<file path="src/rtl/bus_pkg.sv">
// Shared defaults and state encoding for the arbitrated-bus initiator engine.
package bus_pkg;

  localparam int ADDR_W_DEFAULT = 8;
  localparam int DATA_W_DEFAULT = 32;
  localparam int LEN_W_DEFAULT  = 4;
  localparam int MAX_RD_LAT     = 4;

  typedef enum logic [1:0] {
    ST_IDLE  = 2'd0,
    ST_REQ   = 2'd1,
    ST_XFER  = 2'd2,
    ST_DRAIN = 2'd3
  } state_t;

endpackage

</file>
<file path="src/rtl/bus_master_rdpipe.sv">
// Read-return tracker: flags the cycle each issued read beat's data appears on M_din
// and counts beats still in flight.
module bus_master_rdpipe
  import bus_pkg::*;
#(
  parameter int DATA_W = DATA_W_DEFAULT,
  parameter int RD_LAT = 1
) (
  input  logic              clk,
  input  logic              reset_n,
  input  logic              issue,
  input  logic [DATA_W-1:0] M_din,
  output logic              rsp_valid,
  output logic [DATA_W-1:0] rsp_data,
  output logic              empty
);

  localparam int CNT_W = $clog2(MAX_RD_LAT + 1);

  logic [RD_LAT-1:0] valid_sr_reg;
  logic [CNT_W-1:0]  count_reg;

  always_ff @(posedge clk or negedge reset_n) begin
    if (!reset_n) begin
      valid_sr_reg <= '0;
      count_reg    <= '0;
    end else begin
      valid_sr_reg[0] <= issue;
      for (int i = 1; i < RD_LAT; i++) begin
        valid_sr_reg[i] <= valid_sr_reg[i-1];
      end
      count_reg <= count_reg + CNT_W'(issue) - CNT_W'(rsp_valid);
    end
  end

  assign rsp_valid = valid_sr_reg[RD_LAT-1];
  assign rsp_data  = rsp_valid ? M_din : '0;
  // True when every outstanding beat has returned by the end of this cycle.
  assign empty     = !issue && (count_reg == CNT_W'(rsp_valid));

endmodule

</file>
<file path="src/rtl/bus_master.sv">
// Initiator engine for one master port of the shared arbitrated bus: takes single/burst
// commands, requests the bus, issues one beat per granted cycle and reports completion.
module bus_master
  import bus_pkg::*;
#(
  parameter int ADDR_W = ADDR_W_DEFAULT,
  parameter int DATA_W = DATA_W_DEFAULT,
  parameter int LEN_W  = LEN_W_DEFAULT,
  parameter int RD_LAT = 1
) (
  input  logic              clk,
  input  logic              reset_n,
  input  logic              cmd_valid,
  output logic              cmd_ready,
  input  logic              cmd_wr,
  input  logic [ADDR_W-1:0] cmd_addr,
  input  logic [LEN_W-1:0]  cmd_len,
  input  logic [DATA_W-1:0] wr_data,
  output logic              wr_pop,
  output logic              rsp_valid,
  output logic [DATA_W-1:0] rsp_data,
  output logic              done,
  output logic              M_req,
  input  logic              M_grant,
  output logic              M_wr,
  output logic [ADDR_W-1:0] M_address,
  output logic [DATA_W-1:0] M_dout,
  input  logic [DATA_W-1:0] M_din
);

  state_t            state_reg, state_next;
  logic              wr_reg, wr_next;
  logic [ADDR_W-1:0] cur_addr_reg, cur_addr_next;
  logic [ADDR_W-1:0] last_addr_reg, last_addr_next;
  logic [LEN_W-1:0]  beats_left_reg, beats_left_next;
  logic              done_reg, done_next;
  logic              beat;
  logic              write_beat;
  logic              rd_empty;

  always_ff @(posedge clk or negedge reset_n) begin
    if (!reset_n) begin
      state_reg      <= ST_IDLE;
      wr_reg         <= 1'b0;
      cur_addr_reg   <= '0;
      last_addr_reg  <= '0;
      beats_left_reg <= '0;
      done_reg       <= 1'b0;
    end else begin
      state_reg      <= state_next;
      wr_reg         <= wr_next;
      cur_addr_reg   <= cur_addr_next;
      last_addr_reg  <= last_addr_next;
      beats_left_reg <= beats_left_next;
      done_reg       <= done_next;
    end
  end

  always_comb begin
    state_next      = state_reg;
    wr_next         = wr_reg;
    cur_addr_next   = cur_addr_reg;
    last_addr_next  = last_addr_reg;
    beats_left_next = beats_left_reg;
    done_next       = 1'b0;
    beat            = 1'b0;
    case (state_reg)
      ST_IDLE: begin
        if (cmd_valid && cmd_ready) begin
          wr_next         = cmd_wr;
          cur_addr_next   = cmd_addr;
          beats_left_next = cmd_len;
          state_next      = ST_REQ;
        end
      end
      ST_REQ: begin
        if (M_grant) state_next = ST_XFER;
      end
      ST_XFER: begin
        // A lost grant simply stalls the burst; address and count hold until it returns.
        if (M_grant) begin
          beat            = 1'b1;
          cur_addr_next   = cur_addr_reg + ADDR_W'(1);
          last_addr_next  = cur_addr_reg;
          beats_left_next = beats_left_reg - LEN_W'(1);
          if (beats_left_reg == '0) begin
            if (wr_reg) begin
              state_next = ST_IDLE;
              done_next  = 1'b1;
            end else begin
              state_next = ST_DRAIN;
            end
          end
        end
      end
      ST_DRAIN: begin
        if (rd_empty) begin
          state_next = ST_IDLE;
          done_next  = 1'b1;
        end
      end
      default: state_next = ST_IDLE;
    endcase
  end

  bus_master_rdpipe #(
    .DATA_W (DATA_W),
    .RD_LAT (RD_LAT)
  ) u_rdpipe (
    .clk       (clk),
    .reset_n   (reset_n),
    .issue     (beat && !wr_reg),
    .M_din     (M_din),
    .rsp_valid (rsp_valid),
    .rsp_data  (rsp_data),
    .empty     (rd_empty)
  );

  // Masking with done_reg keeps the next command out until the cycle after done.
  assign cmd_ready  = reset_n && (state_reg == ST_IDLE) && !done_reg;
  assign M_req      = (state_reg == ST_REQ) || (state_reg == ST_XFER);
  assign write_beat = beat && wr_reg;
  assign M_wr       = write_beat;
  assign wr_pop     = write_beat;
  assign M_dout     = write_beat ? wr_data : '0;
  assign M_address  = beat ? cur_addr_reg : last_addr_reg;
  assign done       = done_reg;

endmodule

</file>
<file path="config.mk">
export PLATFORM = asap7
export DESIGN_NAME = bus_master
export DESIGN_NICKNAME = d
export VERILOG_FILES = /design/src/rtl/bus_pkg.sv /design/src/rtl/bus_master_rdpipe.sv /design/src/rtl/bus_master.sv
export SDC_FILE = /design/constraint.sdc
export NUM_CORES = 1
export LEC_CHECK = 0
export ABC_CLOCK_PERIOD_IN_PS = 375
export BUFFER_PORTS_ARGS = -buffer_cell BUFx2_ASAP7_75t_R
export CAP_MARGIN = 20
export CORE_MARGIN = 1
export CORE_UTILIZATION = 45
export CORNER = TC
export DETAILED_ROUTE_END_ITERATION = 16
export PLACE_DENSITY_LB_ADDON = 0.08
export SLEW_MARGIN = 20
export SYNTH_ARGS = -nofsm -noshare
export SYNTH_HDL_FRONTEND = slang
export SYNTH_SLANG_ARGS = --single-unit
</file>
<file path="constraint.sdc">
# times in ps, capacitances in fF
create_clock -name clk -period 375 [get_ports clk]
set_input_delay 37.5 -clock clk [delete_from_list [all_inputs] [get_ports clk]]
set_output_delay 37.5 -clock clk [all_outputs]
set_load 0.5 [all_outputs]
</file>
==> qor.yml, run 1 <==
cts.clk_slew.worst_paths_ps: 50
max-slew-margin-rel_pct: 44.2
dp_worst_setup_slack_ps: 87.8
drv_slew: 0
layout-drive-gt1-share_pct: 62.5
coreArea_um2: 66.5
critical_path_class: "register to output port"
hold_slack_ps: 6.31
post-route-period-util_pct: 94.6
antenna_cells: 0
vdd_ir_drop_max_v: 0.00451
cts_root_buf: "BUFx2"
cts.sinks: 28
start_kind: "register"
synth_area_leaders: "DFFASRHQNx1 34%, AND2x2 19%, OAI21x1 5.7%, AOI22x1 4.3%, AOI21x1 4.2%"
track_usage_pct: 9.30
synth_common_cells: "68 x AND2x2, 28 x DFFASRHQNx1, 15 x OAI21x1"
dr_wl_m4_um: 105
ys_warn_count: 1
drt-total-wl_um: 807
final_hold_viol_count: 0
crit_fanout: 19
vias: 2794
io_buffers: 158
wl_m3_um: 329
grt_pass1_wl_um: 1310
yosysMostFrequentCell: "AND2x2"
worstPathArrival_ps: 317
setup_tns_ps: 0
wl_per_cell_um: 1.70
power_mw: 0.612
mappedNetlistArea_um2: 30.9
dpl_cell_area_um2: 43.9
clk_path_buf_depth: 2
fmax_ghz: 2.82
hold_class: "primary input to async pin"
fin_skew_ps: 5.56
overflow: 0
fin_area_um2: 44.8
synth-seq-cells: 28
cellPowerDensity_nw_per_um2: 13700
yosysSeqAreaShare_pct: 34.4
p_int_mw: 0.349
cts_buffers: 3
cts_resized: 0
dr.pass1.iters: 4
place.detailed.hpwl_um: 677
ys_types: 36
die_w_um: 10.3
clockPowerShare_pct: 6.0
cellLeakagePower_nw: 38.7
synth.largest_area_cell: "DFFASRHQNx1"
vias_per_cell: 5.87
dr.max_layer_used: "M5"
syn_inst: 231
avgSynthCellArea_um2: 0.134
p_sw_mw: 0.263
netSwitchingFraction_pct: 43.0
synthFlopType: "DFFASRHQNx1"
worstMarginPinSlew_ps: 179
row_count: 30
tritoncts: "built"
die_area_um2: 106
required_ps: 338
nets: 499
fill_cells: 385
clk_latency_ps: 53
status: "complete, no violations"
wl_m2_um: 323
ant_nets: 0
gp_congestion: 0.499
remaining_drc_errors: 0
synthArstFlopShare_pct: 100
synth_top_area_share_pct: 34.4
grt_max_degree: 36
htreeDepth: 1
setup_slack_ps: 20.3
syn2layout_area_growth_pct: 45.3
min_period_ps: 355
io-pin-count: 159
drv_cap: 0
rsz0062_at_grt: "no"
power_frac_seq_pct: 32.5
comb_power_share_pct: 61.4
drtIter0Drc: 69
dieHeight_um: 10.3
initial_core_util_pct: 46.4
setup_viol: 0
grt_pass1_vias: 2598
crit_path_end_kind: "output port"
-- worst max-delay path: stages (launching register included) --
cell and delay, ps:
DFFASRHQNx1 77, BUFx3 38, AND2x4 39, NAND2x1 56
AOI21x1 23, BUFx2 25
-- per-layer routing --
layer / vias up / global-route usage (%)
M1: 1114 / -
M4: 67 / 3.78
M3: 236 / 16.1
M6: 0 / 0
M5: 0 / 3.62
M7: - / 0
M2: 1377 / 22.5
-- power groups by stage --
stage                     Clock (mW)  Sequential [mW]  Combinational (mW)
after floorplan                    0            0.196               0.311
after global placement             0            0.202               0.373
after CTS                     0.0374            0.199               0.378
after global routing          0.0398            0.203               0.397
final                         0.0370            0.199               0.376
after detailed placement           0            0.203               0.376
-- cells by family (layout without fill, tap and decap cells) --
group	Yosys count	in the layout	share of synthesized area, %
buf+inv	33	191	8.13
fa+ha+maj	1	1	0.662
simple gates	113	113	34.0
xor+xnor	5	5	2.65
other cells	1	28	0.142
compound gates	50	50	20.0
flops	28	28	34.4
-- final cells by class --
| type | instances | area, um^2 | share of cell area, % |
|---|---|---|---|
| Multi-Input combinational cell | 169 | 17.7 | 39.5 |
| Timing Repair Buffer | 171 | 12.5 | 27.9 |
| Sequential cell | 28 | 10.6 | 23.7 |
| Tap cell | 60 | 1.75 | 3.90 |
| Tie cell | 28 | 1.22 | 2.73 |
| Inverter | 16 | 0.729 | 1.63 |
| Clock buffer | 3 | 0.219 | 0.488 |
| Clock inverter | 1 | 0.0729 | 0.163 |
-- stage by stage --
stage	instances	util (%)
detailed placement	463	66.0
floorplan	258	-
finish	476	67.4
CTS	474	67.2
global placement	463	66.0
global route	476	67.4
-- final timing paths --
path,start,end,slack [ps],depth (start not counted)
worst max register to register,state_reg[1],cur_addr_reg[0],77,4
worst max-delay path,state_reg[0],M_address[3],20,5
worst min-delay path,reset_n,cur_addr_reg[7],6,2
max in group asynchronous,reset_n,wr_reg,338,2
worst min register to register,last_addr_reg[2],last_addr_reg[2],54,1
min in group clk,cmd_len[2],beats_left_reg[2],12,4
-- cells in the final DEF, fill, tap and decap left out, drive strengths merged, types with 6 or more instances in the layout --
master and count:
DFFASRHQN 28, OR3 6, BUF 174, AOI21 11, AOI22 9, AND3 12, INV 17, AND2 69
TIEHI 28, OAI21 15, AND4 6
-- repair_timing --
| item | CTS | global route |
|---|---|---|
| endpoints found under the hold margin | 7 | 2 |
| hold buffers | 7 | 2 |
| setup buffers | 0 | 0 |
(Power assumes the default switching activity.)
==> inputs of run 2 (changes only) <==
--- a/config.mk
+++ b/config.mk
@@ -5,11 +5,11 @@
 export SDC_FILE = /design/constraint.sdc
 export NUM_CORES = 1
 export LEC_CHECK = 0
-export ABC_CLOCK_PERIOD_IN_PS = 375
+export ABC_CLOCK_PERIOD_IN_PS = 425
 export BUFFER_PORTS_ARGS = -buffer_cell BUFx2_ASAP7_75t_R
 export CAP_MARGIN = 20
 export CORE_MARGIN = 1
-export CORE_UTILIZATION = 45
+export CORE_UTILIZATION = 48
 export CORNER = TC
 export DETAILED_ROUTE_END_ITERATION = 16
 export PLACE_DENSITY_LB_ADDON = 0.08
==> constraint.sdc (replaced) <==
# times in ps, capacitances in fF
create_clock -name clk -period 425 [get_ports clk]
set_input_delay 42.5 -clock clk [delete_from_list [all_inputs] [get_ports clk]]
set_output_delay 42.5 -clock clk [all_outputs]
set_load 0.5 [all_outputs]
==> qor.yml, run 2 (same netlist as run 1, synthesis figures left out) <==
status: "complete, no violations"
vias_per_cell: 6.08  # +3.6%
dr.pass1.iters: 2  # -2
post-route-period-util_pct: 86.3
power_mw: 0.540  # -12%
final_hold_viol_count: 0  # unchanged
vias: 2827  # +1.2%
rsz0062_at_grt: "no"
remaining_drc_errors: 0  # unchanged
critical_path_class: "register to output port"
fin_area_um2: 44.1  # -1.6%
grt_pass1_wl_um: 1250  # -4.5%
syn2layout_area_growth_pct: 43.0
clockPowerShare_pct: 6.1  # about the same
drv_slew: 0  # unchanged
cts.clk_slew.worst_paths_ps: 52  # +2 ps
tritoncts: "built"
fill_cells: 347  # -9.9%
dieHeight_um: 10.0  # -2.6%
setup_viol: 0  # unchanged
layout-drive-gt1-share_pct: 61.7  # -0.83 points
clk_path_buf_depth: 2  # unchanged
worstMarginPinSlew_ps: 181  # +2.07 ps
cpPeakStageDelay_ps: 90  # +12 ps
register_area_um2: 10.6  # unchanged
cts_root_buf: "BUFx2"
die_w_um: 10.0  # -2.6%
cts_resized: 0  # unchanged
gp_congestion: 0.527  # +5.7%
p_int_mw: 0.307  # -12%
track_usage_pct: 9.40  # +0.10 points
cts_buffers: 3  # unchanged
overflow: 0  # unchanged
dp.cells: 461  # -0.43%
grt_max_degree: 36  # unchanged
worst_path_max_delay_cell: "DFFASRHQNx1"
cellLeakagePower_nw: 38.1  # -1.6%
initial_core_util_pct: 49.6  # +3.2 points
netSwitchingFraction_pct: 43.1  # +0.12 points
worstPathArrival_ps: 324  # +7 ps
comb_power_share_pct: 61.2  # -0.2 points
min_period_ps: 367
nets: 490  # -1.8%
crit_path_end_kind: "output port"
coreArea_um2: 62.2  # -6.5%
fmax_ghz: 2.73
die_area_um2: 100  # -5.1%
p_sw_mw: 0.233  # -12%
row_count: 29  # -3.3%
required_ps: 383  # +45 ps
vdd_ir_drop_max_v: 0.00348  # -23%
htreeDepth: 1  # unchanged
postCtsHoldBufs: 0  # -7
layout.cells.non_filler: 465  # -2.3%
multi_input_area_um2: 17.7  # unchanged
setup_tns_ps: 0  # unchanged
wl_m3_um: 318  # -3.3%
drtIter0Drc: 61  # -12%
io-pin-count: 159  # unchanged
dr.max_layer_used: "M5"
start_kind: "register"
io_buffers: 158  # unchanged
drt-total-wl_um: 804  # -0.37%
hold_class: "primary input to register"
max-slew-margin-rel_pct: 43.5  # -0.65 points
dr_wl_m4_um: 127  # +21%
power_frac_seq_pct: 32.7  # +0.2 points
wl_m2_um: 298  # -7.7%
final_common_cell: "BUFx2"
cellPowerDensity_nw_per_um2: 12200  # -10%
cts_setup_buffers: 0  # unchanged
dpl_cell_area_um2: 43.8  # -0.13%
cpLargestDelayFamily: "simple AND/OR/NAND/NOR gates"
cts.sinks: 28  # unchanged
crit_fanout: 19  # unchanged
wl_per_cell_um: 1.73  # +2.0%
ant_nets: 0  # unchanged
antenna_cells: 0  # unchanged
worst-path-buf-inv: 2  # unchanged
crit_chain: "INVx2, AND2x4, NAND2x1, AOI21x1, BUFx2"
grt_pass1_vias: 2625  # +1.0%
fin_skew_ps: 5.11  # -0.450 ps
finalCoreUtilization_pct: 71.0  # +3.5 points
drv_cap: 0  # unchanged
place.detailed.hpwl_um: 669  # -1.2%
clk_latency_ps: 53  # about the same
mostFrequentLayoutCells: "161 x BUFx2, 68 x AND2x2, 28 x DFFASRHQNx1, 28 x TIEHIx1, 15 x OAI21x1"
-- run 2: power groups by stage --
| stage | sequential, mW | combinational, mW | clock, mW |
|---|---|---|---|
| after detailed placement | 0.180 | 0.330 | 0 |
| after global placement | 0.179 | 0.328 | 0 |
| after global routing | 0.179 | 0.348 | 0.0342 |
| after CTS | 0.176 | 0.331 | 0.0332 |
| final | 0.176 | 0.330 | 0.0329 |
| after floorplan | 0.173 | 0.274 | 0 |
-- run 2: final timing paths --
kind | startpoint | to | slack, ps | cells after the start
worst max register to register | state_reg[1] | cur_addr_reg[0] | 114 | 4
max in group asynchronous | reset_n | cur_addr_reg[3] | 388 | 2
min in group asynchronous | reset_n | last_addr_reg[2] | 9 | 2
worst min-delay path | cmd_addr[5] | cur_addr_reg[5] | 1 | 3
worst min register to register | last_addr_reg[1] | last_addr_reg[1] | 54 | 1
worst max-delay path | state_reg[1] | M_address[3] | 58 | 5
-- run 2: worst reg2reg max path, stage by stage (launching register included) --
cell and delay, ps:
DFFASRHQNx1 90, AND5x2 49, AO31x2 79, OR2x2 53
OA211x2 26
-- run 2: layer usage --
layer / GRT usage, % / up-vias
M1: - / 1097
M2: 23.1 / 1431
M3: 16.2 / 230
M4: 3.39 / 69
M5: 3.87 / 0
M6: 0 / 0
M7: 0 / -
-- run 2: layout make-up --
class | instances | share of cell area [%]
multi-input combinational | 169 | 40.1
timing repair buffer | 162 | 26.9
sequential | 28 | 24.1
tap | 58 | 3.83
tie | 28 | 2.78
inverter | 16 | 1.65
clock buffer | 3 | 0.496
clock inverter | 1 | 0.165
-- run 2: through the flow --
stage	setup WS (ps)	hold slack (ps)
3_5_place_dp	128	55.7
2_1_floorplan	139	21.3
6_report	58.4	1.14
4_1_cts	60.9	2.43
3_3_place_gp	131	55.0
5_1_grt	47.1	1.94
==> inputs of run 3 (changes only) <==
--- a/config.mk
+++ b/config.mk
@@ -13,7 +13,6 @@
 export CORNER = TC
 export DETAILED_ROUTE_END_ITERATION = 16
 export PLACE_DENSITY_LB_ADDON = 0.08
-export SLEW_MARGIN = 20
 export SYNTH_ARGS = -nofsm -noshare
 export SYNTH_HDL_FRONTEND = slang
 export SYNTH_SLANG_ARGS = --single-unit
==> constraint.sdc (replaced) <==
# times in ps, capacitances in fF
create_clock -name clk -period 425 [get_ports clk]
set_input_delay 21.25 -clock clk [delete_from_list [all_inputs] [get_ports clk]]
set_output_delay 21.25 -clock clk [all_outputs]
set_load 0.5 [all_outputs]
==> qor.yml, run 3 (same netlist as run 1, synthesis figures left out) <==
status: "complete, no violations"
layout-drive-gt1-share_pct: 63.5  # +1.8 points
layout.cells.non_filler: 485  # +4.3%
cellLeakagePower_nw: 39.5  # +3.6%
drtIter0Drc: 103  # +69%
final_common_cell: "BUFx2"
dr.pass1.iters: 3  # +1
worst_path_max_delay_cell: "DFFASRHQNx1"
max-slew-margin-rel_pct: 44.0  # +0.44 points
r2r-start: "state_reg[1]"
drv_slew: 0  # unchanged
antenna_cells: 0  # unchanged
coreArea_um2: 62.2  # unchanged
dieHeight_um: 10.0  # unchanged
min_period_ps: 355  # -12.0 ps
clk_latency_ps: 52  # about the same
required_ps: 404  # +21 ps
rsz0062_at_grt: "no"
crit_chain: "BUFx3, INVx2, AND2x4, NAND2x1, AOI21x1, BUFx2"
mostFrequentLayoutCells: "181 x BUFx2, 68 x AND2x2, 28 x DFFASRHQNx1, 28 x TIEHIx1, 15 x OAI21x1"
io-pin-count: 159  # unchanged
row_count: 29  # unchanged
cellPowerDensity_nw_per_um2: 11900  # -2.9%
dp.cells: 461  # unchanged
syn2layout_area_growth_pct: 47.7
reg2reg_setup_slack_ps: 108  # -6 ps
cts_resized: 0  # unchanged
grt_max_degree: 36  # unchanged
startpoint: "state_reg[1]"
vdd_ir_drop_max_v: 0.00342  # -1.8%
io_buffers: 158  # unchanged
die_area_um2: 100  # unchanged
hold_slack_ps: 0.937  # -0.198 ps
crit_cells: 6  # +1
cts_buffers: 3  # unchanged
timing.rr.end: "cur_addr_reg[0]"
crit_path_end: "M_address[3]"
ant_nets: 0  # unchanged
grt_pass1_wl_um: 1280  # +2.6%
critical_path_class: "register to output port"
grt_pass1_vias: 2624  # -0.038%
worstMarginPinSlew_ps: 179  # -1.39 ps
initial_core_util_pct: 49.6  # unchanged
cts.sinks: 28  # unchanged
tritoncts: "built"
drv_cap: 0  # unchanged
crit_path_end_kind: "output port"
gp_congestion: 0.531  # +0.72%
htreeDepth: 1  # unchanged
final_hold_viol_count: 0  # unchanged
worst-path-buf-inv: 3  # +1
overflow: 0  # unchanged
track_usage_pct: 9.71  # +0.31 points
fin_skew_ps: 5.23  # +0.125 ps
cts.clk_slew.worst_paths_ps: 50  # -3 ps
cpPeakStageDelay_ps: 68  # -21 ps
nets: 510  # +4.1%
hold_class: "primary input to register"
vias: 2881  # +1.9%
die_w_um: 10.0  # unchanged
clk_path_buf_depth: 2  # unchanged
start_kind: "register"
drt-total-wl_um: 818  # +1.7%
vias_per_cell: 5.94  # -2.3%
worstPathArrival_ps: 333  # +9 ps
place.detailed.hpwl_um: 676  # +1.0%
rr_worst_depth: 5  # +1
setup_tns_ps: 0  # unchanged
crit_fanout: 19  # unchanged
wl_per_cell_um: 1.69  # -2.5%
fmax_ghz: 2.82  # +3.4%
setup_viol: 0  # unchanged
cpLargestDelayFamily: "simple AND/OR/NAND/NOR gates"
cts_root_buf: "BUFx2"
post-route-period-util_pct: 83.4  # -2.8 points
remaining_drc_errors: 0  # unchanged
-- run 3: where the power goes --
| part | internal (mW) | leakage [nW] | switching [mW] |
|---|---|---|---|
| logic | 0.167 | 34.1 | 0.168 |
| registers | 0.134 | 5.15 | 0.0398 |
| clock network | 0.00843 | 0.281 | 0.0242 |
-- run 3: how the worst min path moves through the flow --
stage,slack (ps),start,cells after the start,to
2_1_floorplan,0.09,reset_n,0,beats_left_reg[0]
3_3_place_gp,48,cmd_len[1],3,beats_left_reg[1]
3_5_place_dp,48,cmd_len[1],3,beats_left_reg[1]
4_1_cts,0.3,cmd_addr[3],4,cur_addr_reg[3]
5_1_grt,0.2,cmd_addr[1],4,cur_addr_reg[1]
6_report,0.9,cmd_addr[1],4,cur_addr_reg[1]
-- run 3: layer usage --
| layer | global-route usage [%] | share of wire (%) | wire [um] | vias up |
|---|---|---|---|---|
| M1 | - | - | - | 1136 |
| M2 | 23.4 | 35 | 284 | 1433 |
| M3 | 18.0 | 42 | 347 | 242 |
| M4 | 3.55 | 17 | 140 | 70 |
| M5 | 2.68 | 5.6 | 46 | 0 |
| M6 | 0 | 0 | 0 | 0 |
| M7 | 0 | 0 | 0 | - |
-- run 3: final cells by class --
type	instances	area, um^2
Multi-Input combinational cell	169	17.7
Fill cell	365	16.6
Timing Repair Buffer	182	13.3
Sequential cell	28	10.6
Tap cell	58	1.69
Tie cell	28	1.22
Inverter	16	0.729
Clock buffer	3	0.219
Clock inverter	1	0.0729
-- run 3: per-stage QoR --
step	utilization, %	setup WS, ps	power [mW]	instance area [um^2]
4_1_cts	73.1	71.4	0.544	45.4
5_1_grt	73.3	55.5	0.566	45.6
3_5_place_dp	70.5	114	0.510	43.8
2_1_floorplan	-	139	0.447	32.0
6_report	73.3	70.4	0.541	45.6
3_3_place_gp	70.5	120	0.506	43.8
-- run 3: timing repair --
action	4_1_cts	5_1_grt
hold buffers	18	2
endpoints found under the setup margin	0	0
setup buffers	0	0
hold endpoints to repair	40	2
-- run 3: worst reg2reg max path, stage by stage (launching register included) --
cell	delay, ps
DFFASRHQNx1	68
BUFx3	36
AND5x2	47
AO31x2	79
OR2x2	44
OA211x2	27
